### src/rtl/irq_pkg.sv
// Shared definitions for the interrupt controller: register window map, mode encoding, id width.
package irq_pkg;

    localparam int unsigned REG_W    = 32;
    localparam int unsigned ADDR_W   = 3;
    localparam int unsigned IRQ_ID_W = 5;

    localparam logic [ADDR_W-1:0] IRQ_PENDING = 3'd0;
    localparam logic [ADDR_W-1:0] IRQ_ENABLE  = 3'd1;
    localparam logic [ADDR_W-1:0] IRQ_MODE    = 3'd2;
    localparam logic [ADDR_W-1:0] IRQ_FORCE   = 3'd3;
    localparam logic [ADDR_W-1:0] IRQ_CLAIM   = 3'd4;

    localparam logic MODE_EDGE  = 1'b1;
    localparam logic MODE_LEVEL = 1'b0;

    typedef struct packed {
        logic              wen;
        logic              ren;
        logic [ADDR_W-1:0] addr;
        logic [REG_W-1:0]  wdata;
    } reg_req_t;

endpackage

### src/rtl/irq_sync_edge.sv
// Per-source synchroniser with a delayed copy for rising-edge detection.
module irq_sync_edge #(
    parameter int unsigned SYNC_STAGES = 2
) (
    input  logic clk,
    input  logic rst_n,
    input  logic src,
    output logic level,
    output logic rise_c
);

    logic [SYNC_STAGES-1:0] chain;
    logic                   level_d;

    always_ff @(posedge clk or negedge rst_n) begin
        if (!rst_n) begin
            chain   <= '0;
            level_d <= 1'b0;
        end else begin
            chain[0] <= src;
            for (int i = 1; i < SYNC_STAGES; i++) begin
                chain[i] <= chain[i-1];
            end
            level_d <= chain[SYNC_STAGES-1];
        end
    end

    assign level  = chain[SYNC_STAGES-1];
    assign rise_c = level & ~level_d;

endmodule

### src/rtl/irq_controller.sv
// Interrupt controller: per-source sync/edge detect, pending latches, mask, fixed
// priority (low index wins), claim handshake and a small register window.
module irq_controller
    import irq_pkg::*;
#(
    parameter int unsigned       NUM_SRC      = 16,
    parameter int unsigned       SYNC_STAGES  = 2,
    parameter logic [NUM_SRC-1:0] ENABLE_RESET = '0,
    parameter logic [NUM_SRC-1:0] MODE_RESET   = '1
) (
    input  logic                clk,
    input  logic                rst_n,
    input  logic [NUM_SRC-1:0]  src_in,
    input  logic                reg_wen,
    input  logic                reg_ren,
    input  logic [ADDR_W-1:0]   reg_addr,
    input  logic [REG_W-1:0]    reg_wdata,
    output logic [REG_W-1:0]    reg_rdata,
    output logic                irq_out,
    output logic [IRQ_ID_W-1:0] irq_id
);

    reg_req_t             req_c;
    logic [NUM_SRC-1:0]   level;
    logic [NUM_SRC-1:0]   rise_c;
    logic [NUM_SRC-1:0]   pending_q;
    logic [NUM_SRC-1:0]   enable_q;
    logic [NUM_SRC-1:0]   mode_q;
    logic [NUM_SRC-1:0]   w1c_c;
    logic [NUM_SRC-1:0]   force_c;
    logic [NUM_SRC-1:0]   claim_clr_c;
    logic [NUM_SRC-1:0]   active_c;
    logic [NUM_SRC-1:0]   pending_n_c;
    logic [IRQ_ID_W-1:0]  id_c;
    logic                 any_c;
    logic                 claim_c;
    logic [REG_W-1:0]     rdata_c;
    logic                 unused_wdata;

    assign req_c = '{wen: reg_wen, ren: reg_ren, addr: reg_addr, wdata: reg_wdata};
    // Only the low NUM_SRC bits of a write carry meaning.
    assign unused_wdata = ^req_c.wdata;

    for (genvar g = 0; g < NUM_SRC; g++) begin : g_src
        irq_sync_edge #(.SYNC_STAGES(SYNC_STAGES)) u_sync (
            .clk    (clk),
            .rst_n  (rst_n),
            .src    (src_in[g]),
            .level  (level[g]),
            .rise_c (rise_c[g])
        );
    end

    // Write strobes that act on pending this cycle.
    always_comb begin
        w1c_c   = '0;
        force_c = '0;
        if (req_c.wen && req_c.addr == IRQ_PENDING) w1c_c   = req_c.wdata[NUM_SRC-1:0];
        if (req_c.wen && req_c.addr == IRQ_FORCE)   force_c = req_c.wdata[NUM_SRC-1:0];
    end

    // Priority encoder, lowest active index wins.
    always_comb begin
        active_c = pending_q & enable_q;
        any_c    = |active_c;
        id_c     = '0;
        for (int i = NUM_SRC - 1; i >= 0; i--) begin
            if (active_c[i]) id_c = IRQ_ID_W'(i);
        end
    end

    // Claim clears the winning source only when it is edge-triggered; set beats clear.
    always_comb begin
        claim_c     = req_c.ren && (req_c.addr == IRQ_CLAIM) && any_c;
        claim_clr_c = '0;
        pending_n_c = '0;
        for (int i = 0; i < NUM_SRC; i++) begin
            claim_clr_c[i] = claim_c && (id_c == IRQ_ID_W'(i)) && (mode_q[i] == MODE_EDGE);
            if (mode_q[i] == MODE_LEVEL) begin
                pending_n_c[i] = level[i] | force_c[i];
            end else begin
                pending_n_c[i] = rise_c[i] | force_c[i]
                               | (pending_q[i] & ~(w1c_c[i] | claim_clr_c[i]));
            end
        end
    end

    always_comb begin
        rdata_c = '0;
        if (req_c.ren) begin
            case (req_c.addr)
                IRQ_PENDING: rdata_c = REG_W'(pending_q);
                IRQ_ENABLE:  rdata_c = REG_W'(enable_q);
                IRQ_MODE:    rdata_c = REG_W'(mode_q);
                IRQ_CLAIM:   rdata_c = {any_c, {(REG_W - 1 - IRQ_ID_W){1'b0}}, id_c};
                default:     rdata_c = '0;
            endcase
        end
    end

    always_ff @(posedge clk or negedge rst_n) begin
        if (!rst_n) begin
            pending_q <= '0;
            enable_q  <= ENABLE_RESET;
            mode_q    <= MODE_RESET;
            irq_out   <= 1'b0;
            irq_id    <= '0;
            reg_rdata <= '0;
        end else begin
            pending_q <= pending_n_c;
            if (req_c.wen && req_c.addr == IRQ_ENABLE) enable_q <= req_c.wdata[NUM_SRC-1:0];
            if (req_c.wen && req_c.addr == IRQ_MODE)   mode_q   <= req_c.wdata[NUM_SRC-1:0];
            irq_out   <= any_c;
            if (any_c) irq_id <= id_c;
            reg_rdata <= rdata_c;
        end
    end

endmodule

### config.mk
export PLATFORM = ihp-sg13g2
export DESIGN_NAME = irq_controller
export DESIGN_NICKNAME = d
export VERILOG_FILES = /design/src/rtl/irq_pkg.sv /design/src/rtl/irq_sync_edge.sv /design/src/rtl/irq_controller.sv
export SDC_FILE = /design/constraint.sdc
export NUM_CORES = 1
export LEC_CHECK = 0
export ABC_AREA = 1
export BUFFER_PORTS_ARGS = -buffer_cell sg13g2_buf_4
export CAP_MARGIN = 15
export CORE_MARGIN = 20
export CORE_UTILIZATION = 45
export CTS_BUF_LIST = sg13g2_buf_2 sg13g2_buf_4 sg13g2_buf_8
export DETAILED_ROUTE_END_ITERATION = 10
export PLACE_DENSITY = 0.73
export SYNTH_ARGS = -nofsm -noshare
export SYNTH_HDL_FRONTEND = slang
export SYNTH_SLANG_ARGS = --single-unit
### constraint.sdc
create_clock -name clk -period 1.7 [get_ports clk]
set_input_delay 0.34 -clock clk [delete_from_list [all_inputs] [get_ports clk]]
set_output_delay 0.34 -clock clk [all_outputs]
set_load 0.02 [all_outputs]
==> results of run 1 <==
-- Yosys cell counts --
cell type / number
a21o_1: 3
a21oi_1: 31
a21oi_2: 6
a221oi_1: 6
a22oi_1: 11
and2_1: 1
buf_1: 28
dfrbpq_1: 118
inv_1: 58
inv_2: 1
inv_4: 1
mux2_1: 2
nand2_1: 85
nand2_2: 24
nand2b_1: 5
nand2b_2: 1
nand3_1: 10
nand4_1: 4
nor2_1: 37
nor2_2: 1
nor2b_1: 15
nor3_1: 28
o21ai_1: 43
or2_1: 1
tielo: 1
-- state kept, by name, indices dropped and copies added, names as in the netlist --
| signal | flops |
|---|---|
| enable_q | 16 |
| g_src.u_sync.chain | 32 |
| g_src.u_sync.level_d | 16 |
| irq_id | 4 |
| irq_out | 1 |
| mode_q | 16 |
| pending_q | 16 |
| reg_rdata | 17 |
-- cell usage in the layout (no fill, tap or decap) --
master / instances
nand2b_2: 1
buf_1: 41
inv_2: 1
a21oi_2: 6
nand2_2: 24
nor2_1: 37
a221oi_1: 6
and2_1: 1
a22oi_1: 11
a21oi_1: 31
nand4_1: 4
dfrbpq_1: 118
buf_8: 49
o21ai_1: 43
or2_1: 1
buf_4: 61
nand2_1: 85
mux2_1: 2
a21o_1: 3
inv_1: 68
nand3_1: 10
nand2b_1: 5
nor2_2: 1
tielo: 16
nor3_1: 28
inv_4: 1
buf_2: 5
nor2b_1: 15
-- final cells by class --
class                           instances  area (sq um)
Fill cell                             985          7865
Clock buffer                           49          1156
Sequential cell                       118          5781
Clock inverter                         10         54.43
Tie cell                               16         116.1
Inverter                               60         333.9
Timing Repair Buffer                  107          1228
Multi-Input combinational cell        314          2800
-- where the power goes --
part / internal (mW) / total (mW) / switching [mW]
logic: 0.368 / 0.914 / 0.546
clock network: 2.12 / 3.07 / 0.954
registers: 4.14 / 4.29 / 0.148
-- per-stage QoR --
stage                     power, mW  cell area [sq um]  instances  utilization, %  setup slack (ns)
after global placement        5.183              10260        615           53.06            0.2289
after floorplan               4.851               9233        536               -            0.4892
final                         8.279              11470        674           59.32            0.2065
after detailed placement      5.219              10260        615           53.06            0.2046
after CTS                     8.308              11470        674           59.32            0.2071
after global routing          8.571              11470        674           59.32           0.04748
-- final timing paths --
path	from	to
worst min-delay path	src_in[8]	g_src[8].u_sync.chain[0]
worst max-delay path	pending_q[15]	pending_q[15]
worst min register to register	g_src[2].u_sync.chain[0]	g_src[2].u_sync.chain[1]
max in group asynchronous	rst_n	g_src[6].u_sync.chain[0]
min in group asynchronous	rst_n	g_src[2].u_sync.chain[1]
worst max register to register	pending_q[15]	pending_q[15]
-- per-layer routing --
layer | share of wire [%] | global-route usage (%) | vias up
Metal3 | 43 | 11.78 | 83
Metal4 | 2.9 | 0.09430 | 11
Metal2 | 53 | 18.03 | 1776
Metal1 | - | - | 2081
Metal5 | 0.52 | 0 | -
-- kinds of logic after synthesis --
group,Yosys count,share of synthesized area [%]
AND/OR/NAND/NOR,212,19.29
flip-flops,118,63.36
AO/OA/AOI/OAI,100,10.99
buffers and inverters,88,5.886
multiplexers,2,0.3977
other,1,0.07954
==> impl_results.md, run 1 <==
- Status: complete, but fails checks
- Violated checks: fanout limit
- Max-Cap Viols: 0
- Delay of the slowest critical-path stage: 0.26 ns
- Core ar.: between 0.015 and 0.02 sq mm
- Slew Viols, Final: 0
- Worst Path Max Fanout: 4
- GPL Wtd Cong: 0.5108
- Max transition margin: 87.89%
- DRT Pass-1 Iters: 4
- WL Metal3: 7.462 mm
- Synth top area cells: dfrbpq_1 (63%), nand2_1 (6.8%), o21ai_1 (4.3%)
- Post_cts resized: 0
- Final worst-path cycle share: 87.85%
- Largest net degree at the start of global routing: 17
- Hold Path Stages: 1
- CTS clk-pin slew, worst paths: 0.02 ns
- WL final: 17.26 mm
- Grt ovf: 0
- Critical path required time: 1.87 ns
- Clock latency on the worst-skew pair: roughly 0.30 ns
- Synth cell types: 25
- Initial core utilization: 47.19%
- Setup slack, reg-to-reg: 0.21 ns
- Worst path most repeated cell: nand2_2
- Metal2 wire length: 9.209 mm
- Stages on worst setup path: 17
- Final HPWL DP: 13.09 mm
- DRC Markers: 0
- Clock buffer depth: 3
- Post-layout min period: 1.494 ns
- IO buf count: 60
- Fmax: 0.6696 GHz
- DIE AREA: 0.03327 sq mm
- Hold/Removal Path Class: input port to flip-flop
- VDD IR max: 0.009734 V
- P&R area growth vs syn: 25.69%
- Top cell type's share of synthesized area: around 63%
- H-tree depth: 5
- Post-synthesis register bit count: between 100 and 150
- Critical path cell sequence: nand2_2 > inv_1 > nand2_1 > nand2_1 > nand2_2 > nand2_2 > nand2_2 > nand2_2 > nand2_2 > nand2_2 > nand2_2 > nand2_2 > nand2_2 > nand2_2 > nand3_1 > o21ai_1 > a21oi_1
- Share of cells above drive strength 1: 22.11%
- Unrepaired setup endpoints after global routing: false
- Final setup viols: 0
- Max-fanout violation count: 1
- Pleak: 578.8 nW
- Metal4 WL: 496 um
- Die width: 182.4 um
- Post-Synthesis Cells: 521
- Hold_buf cts: 0
- Mapped Avg Cell Area: around 18 sq um
- Drt first-iter violations: approximately 170
- Crit path DAT: 1.66 ns
- # diodes: 0
- WHS: 0.1337 ns
- # nets final: 721
- Row cnt: 36
- Post-Synthesis Cell Area: a little over 0.009 sq mm
- First-pass GRT wire length: between 20 and 30 mm
- DIE HEIGHT: 182.4 um
- GRT Util Overall: 7.296%
- Crit-path leading delay family: simple AND/OR/NAND/NOR gates
- CTS buffer count: about 50
- Leading area contributor after synthesis: dfrbpq_1
- Buf/Inv on CP: 1
- Crit start category: flip-flop
- Vias per cell: between 5 and 6
- Wirelength per Cell: 25.61 um
- CTS tree: done
- Crit path capture type: flip-flop
- Crit path kind: flip-flop to flip-flop
- Worst-case clock skew: between 0.007 and 0.008 ns
- R2R depth: 17
- Root buf cell: buf_8
- Antenna violations before repair: 0
- Setup_tns: 0 ns
- CTS sink cnt: between 100 and 150
- Pwr per Cell Area: 721.9 mW/mm^2
- Synth warn: 1
- Sequential-to-total area share from yosys stat: approximately 63%
- Routed Antenna Nets: 0
- Slowest-stage cell, CP: nand3_1
- Hold Violations, Final: 0
- Tapcell count: 0
- IO Count: 93
- Vias in the first global route: around 4200
- Worst-Margin Slew: approximately 0.3 ns
- Post-CTS setup buffer count: 0
- DR vias: 3951
(Power assumes the default switching activity.)
==> inputs of run 2 (changes only) <==
- HOLD_SLACK_MARGIN: default -> 0.1
- SETUP_SLACK_MARGIN: default -> 0.3
==> run 2 against run 1 <==
  * The run still ends with fanout limit unresolved
  * Core utilization up 0.59 points
  * Via count up 0.71%
  * Clock skew about the same
  * Global-route usage about the same
  * Worst hold slack worse by 0.0010 ns
  * Design area up 1.0%
  * Sequential share of layout area down 0.43 points
  * Combinational power up 6.8%
  * Critical endpoint is now pending_q[9]
  * Cell count up 1.3%
  * Clock-buffer cell count unchanged
==> impl_results.md, run 2 (synthesis gave the netlist of run 1 again) <==
- H-tree depth: 5
- Final worst-path cycle share: 85.16%
- Routed Antenna Nets: 0
- Most common cell after layout, fill and taps aside: dfrbpq_1
- DIE HEIGHT: 182.4 um
- Hold_buf cts: 0
- Antenna violations before repair: 0
- Power share of the clock group: between 30% and 40%
- Crit path kind: flip-flop to flip-flop
- Metal4 WL: 505 um
- Internal: 6.668 mW
- Seq pwr share: about half
- Clock buffer depth: 3
- Crit path DAT: 1.62 ns
- Critical path required time: 1.87 ns
- IO buf count: 60
- Unrepaired setup endpoints after global routing: true
- Top reg by flops: g_src.u_sync.chain
- P&R area growth vs syn: 26.94%
- Largest net degree at the start of global routing: 17
- Root buf cell: buf_8
- Largest registers: g_src.u_sync.chain x32, reg_rdata x17
- Fmax: 0.6907 GHz
- Final HPWL DP: 13.09 mm
- CTS clk-pin slew, worst paths: 0.02 ns
- Grt ovf: 0
- Metal2 wire length: roughly 9.4 mm
- Pleak: 573.9 nW
- Vias in the first global route: 4190
- # nets final: 730
- Core ar.: 0.01933 sq mm
- Worst Path Max Fanout: 3
- Worst-case clock skew: between 0.007 and 0.008 ns
- CTS tree: done
- Crit path capture type: flip-flop
- GPL Wtd Cong: between 0.5 and 0.6
- Most frequent cells in the layout: dfrbpq_1 (114), nand2_1 (80), inv_1 (67)
- Hold/Removal Path Class: input port to flip-flop
- First-pass GRT wire length: between 20 and 30 mm
- Hold path start: src_in[8]
- Max-Cap Viols: 0
- Max transition margin: 89.95%
- WL final: around 18 mm
- Violated checks: fanout limit
- Hold Violations, Final: 0
- Share of cells above drive strength 1: around 24%
- Worst reg2reg startpoint: enable_q[7]
- # diodes: 0
- Wirelength per Cell: 25.67 um
- Sw Share: 20.10%
- Drt first-iter violations: 191
- Critical Path Start: enable_q[7]
- Placed Cells incl. Taps: 615
- Vias per cell: ~5.8
- Slew Viols, Final: 0
- Max reg flops: 32
- Crit start category: flip-flop
- IO Count: 93
- Delay of the slowest critical-path stage: about 0.19 ns
- R2R depth: 10
- Combinational power share: a little under an eighth
- VDD IR max: between 0.008 and 0.009 V
- Pwr per Cell Area: 720.5 mW/mm^2
- Sw Pwr: 1.677 mW
- Slowest-stage cell, CP: dfrbpq_1
- Initial core utilization: 47.19%
- Hold Path Stages: 1
- CTS buffer count: 49
- WHS: 0.1327 ns
- DIE AREA: 0.03327 sq mm
- CTS sink cnt: about 120
- Final setup viols: 0
- Clock latency on the worst-skew pair: approximately 0.30 ns
- Setup_tns: 0 ns
- Die width: 182.4 um
- Post-layout min period: 1.448 ns
- Row cnt: 36
- DRT Pass-1 Iters: 4
- GRT Util Overall: between 7 and 8%
- DRC Markers: 0
- Max-fanout violation count: 1
- Critical path cell sequence: nand2_1 > nand2_1 > nor2_1 > nand2_1 > nor2_1 > nand2_2 > nor2_1 > nand4_1 > nand2b_1 > a21oi_1
- Status: complete, but fails checks
- Non-filler instance count after layout: 683
- DR vias: 3979
- WL Metal3: between 7 and 8 mm
- Tapcell count: 0
- Worst-Margin Slew: 0.2521 ns
- DR top layer: Metal5
==> run 2: cell count changes in the layout (fill, tap and decap cells not counted), sizes merged <==
cell | before | now
buf | 156 | 165
==> run 2: worst paths after layout <==
kind / endpoint / slack [ns]
max: pending_q[9] / 0.25
min: g_src[8].u_sync.chain[0] / 0.13
max reg2reg: pending_q[9] / 0.25
min reg2reg: g_src[12].u_sync.chain[1] / 0.19
max in group asynchronous: g_src[6].u_sync.chain[0] / 0.93
min in group asynchronous: g_src[2].u_sync.chain[1] / 0.26
==> run 2: critical path, delay by kind of cell (launching register included) <==
family	cells	cell delay, ns
simple gates	9	1.05
flops	1	0.19
compound gates	1	0.07
==> run 2: per-layer routing <==
metal	vias up	GRT usage [%]
Metal1	2094	-
Metal2	1791	18.16
Metal3	87	11.78
Metal4	7	0.09430
Metal5	-	0
==> run 2: per-stage QoR <==
stage / setup WS, ns / util [%] / cell area [sq um] / total power, mW
after global routing: 0.1943 / 59.91 / 11580 / 8.640
after floorplan: 0.4892 / - / 9233 / 4.851
final: 0.2522 / 59.91 / 11580 / 8.346
after detailed placement: 0.2046 / 53.06 / 10260 / 5.219
after CTS: 0.2946 / 59.45 / 11490 / 8.326
after global placement: 0.2289 / 53.06 / 10260 / 5.183
==> run 2: cell type report <==
type,instances,area [sq um]
fillers,974,7751
repair buffers,116,1303
inverters,60,335.7
tie cells,16,116.1
clock inverters,10,54.43
multi-input cells,314,2830
clock buffers,49,1156
flip-flops and latches,118,5788
==> run 2: what timing repair did <==
item | in CTS | in global routing
endpoints found under the setup margin | 8 | 18
endpoints found under the hold margin | 0 | 0
pin swaps | 1 | 8
cloned | 0 | 0
setup buffers | 2 | 7
gates resized for setup | 1 | 13
==> run 2: power by group through the flow <==
stage / Sequential (mW) / Clock (mW) / Combinational, mW
detailed placement: 4.31 / 0 / 0.906
CTS: 4.29 / 3.11 / 0.929
floorplan: 4.31 / 0 / 0.539
global route: 4.32 / 3.24 / 1.08
finish: 4.29 / 3.07 / 0.976
global placement: 4.30 / 0 / 0.885
==> inputs of run 3 (changes only) <==
- CORE_MARGIN: 20 -> 18
- GPL_TIMING_DRIVEN: default -> 0
==> run 3 against run 2 <==
  * The flow still finishes with violations (fanout limit)
  * First-iteration DRC count increased by 73%
  * Non-clock buffer count is 25 higher
  * Cell count increased by 3.7%
  * Power rose by 1.3%
  * Flip-flop and latch count unchanged
  * Combinational power up 9.6%
  * Clock power about the same
  * Clock-buffer cell count unchanged
  * Register-to-register slack better by 0.05 ns
  * Maximum frequency rose by 3.6%
  * Die area down 4.3%
  * Design area is 2.6% higher
  * Critical path type unchanged
  * Largest cell class unchanged
  * Largest power group unchanged
==> impl_results.md, run 3 (synthesis gave the netlist of run 1 again) <==
- Status: complete, but fails checks
- Violated checks: fanout limit
- CTS sink cnt: 118
- Area of the multi-input gates: 0.002872 sq mm
- Hold Violations, Final: 0
- Max-fanout violation count: 1
- Grt ovf: 0
- Routed Antenna Nets: 0
- Delay of the slowest critical-path stage: roughly 0.2 ns
- Worst-case clock skew: 0.007640 ns
- CTS clk-pin slew, worst paths: 0.02 ns
- Clock latency on the worst-skew pair: 0.30 ns
- WHS: 0.1322 ns
- Register Area: slightly below 0.006 sq mm
- Post-layout min period: ~1.4 ns
- Clock buffer depth: 3
- WL final: 18.84 mm
- Final Cell Area: 0.01189 sq mm
- Critical path required time: 1.87 ns
- Final HPWL DP: 14.09 mm
- Crit path kind: flip-flop to flip-flop
- Setup WS pre-CTS: -0.1261 ns
- Largest registers: g_src.u_sync.chain x32, reg_rdata x17
- Worst-Margin Slew: 0.2921 ns
- Max-Cap Viols: 0
- Fill cell count: 1010
- DR vias: between 4000 and 5000
- # nets final: 755
- CTS buffer count: 49
- Worst path most repeated cell: nand2_2
- Most common cell after layout, fill and taps aside: dfrbpq_1
- Antenna violations before repair: 0
- Critical path cell sequence: nand2_2 > inv_1 > nand2_2 > nand2_2 > nand2_2 > nand2_2 > nand2_2 > nand2_2 > nand2_2 > nand2_2 > nand2_2 > nand2_2 > nand2_2 > nand2_2 > nand2_2 > nand2_2 > nand2_2 > or2_1 > a21oi_2
- Root buf cell: buf_8
- IO Count: 93
- Fmax: roughly 0.7 GHz
- Slowest-stage cell, CP: dfrbpq_2
- First-pass GRT wire length: 28.83 mm
- Drt first-iter violations: 330
- Worst reg2reg startpoint: pending_q[15]
- Worst Path Max Fanout: 6
- Pleak: 593.2 nW
- Crit-path leading delay family: simple AND/OR/NAND/NOR gates
- Share of cells above drive strength 1: about 25%
- Critical Path Start: pending_q[15]
- Hold/Removal Path Class: input port to flip-flop
- Crit start category: flip-flop
- Crit path capture type: flip-flop
- H-tree depth: 5
- Vias in the first global route: 4227
- P&R area growth vs syn: 30.28%
- GPL Wtd Cong: 0.5364
- Final worst-path cycle share: 82.17%
- Pwr per Cell Area: 711.1 mW/mm^2
- DIE HEIGHT: 178.4 um
- Worst setup path end: reg_rdata[0]
- CTS tree: done
- DIE AREA: 0.03182 sq mm
- Buf/Inv on CP: 1
- VDD IR max: between 0.008 and 0.009 V
- Final setup viols: 0
- Die width: 178.4 um
- Max reg flops: 32
- Final design utilization: 59.82%
- Stages on worst setup path: 19
- Cell Area, Placed: 0.01034 sq mm
- Final WS setup: 0.3032 ns
- DRT Pass-1 Iters: 4
- Slew Viols, Final: 0
- Row cnt: 37
- R2R depth: 19
- Crit path DAT: 1.56 ns
- DRC Markers: 0
- Core ar.: 0.01987 sq mm
- Max transition margin: 88.35%
- # diodes: 0
- Initial core utilization: 45.92%
- Tapcell count: 0
- Setup slack, reg-to-reg: 0.30 ns
- Vias per cell: 5.862
- R2r endpoint: reg_rdata[0]
- Most frequent cells in the layout: dfrbpq_1 (109), nand2_1 (73), buf_1 (69)
- Wirelength per Cell: approximately 27 um
- Largest net degree at the start of global routing: 17
- IO buf count: 60
- Top reg by flops: g_src.u_sync.chain
- GRT Util Overall: 8.134%
- Unrepaired setup endpoints after global routing: true
run 3: cell types whose count changed in the layout (fill, tap and decap cells not counted), sizes merged:
cell,before,now
buf,165,183
dlygate4sd3,0,7
run 3: layout make-up:
class,count,area share (%)
flip-flops and latches,118,48.76
multi-input cells,314,24.16
repair buffers,113,11.34
clock buffers,49,9.722
inverters,60,2.869
plain buffers,28,1.709
tie cells,16,0.9768
clock inverters,10,0.4579
run 3: metal layers:
metal | GRT usage (%) | share of wire [%] | wire, um
Metal2 | 20.09 | 51 | 9685
Metal3 | 12.99 | 44 | 8369
Metal4 | 0.2419 | 4.1 | 781
Metal5 | 0 | 0 | 0
run 3: how the worst min path moves through the flow:
stage                                    from                        end  slack, ns  cells after the start
floorplan            g_src[0].u_sync.chain[0]   g_src[0].u_sync.chain[1]       0.18                      0
global placement    g_src[11].u_sync.chain[0]  g_src[11].u_sync.chain[1]       0.18                      0
detailed placement  g_src[10].u_sync.chain[0]  g_src[10].u_sync.chain[1]       0.18                      0
CTS                                 src_in[6]   g_src[6].u_sync.chain[0]       0.11                      1
global route                        src_in[8]   g_src[8].u_sync.chain[0]       0.11                      1
finish                              src_in[9]   g_src[9].u_sync.chain[0]       0.13                      1
run 3: repair_timing:
item,in CTS,in global routing
setup endpoints to repair,14,27
hold buffers,0,7
endpoints found under the hold margin,0,7
cloned,0,0
setup buffers,4,9
gates resized for setup,10,24
pin swaps,2,12
run 3: per-stage QoR:
stage	TNS (ns)	std cells	power, mW
detailed placement	-0.6401	629	5.233
CTS	0	692	8.365
global placement	0	596	5.169
finish	0	708	8.454
floorplan	0	536	4.851
global route	0	708	8.754
run 3: where the power goes:
part / internal, mW / switching, mW
clock network: 2.12 / 0.962
logic: 0.454 / 0.618
registers: 4.15 / 0.149
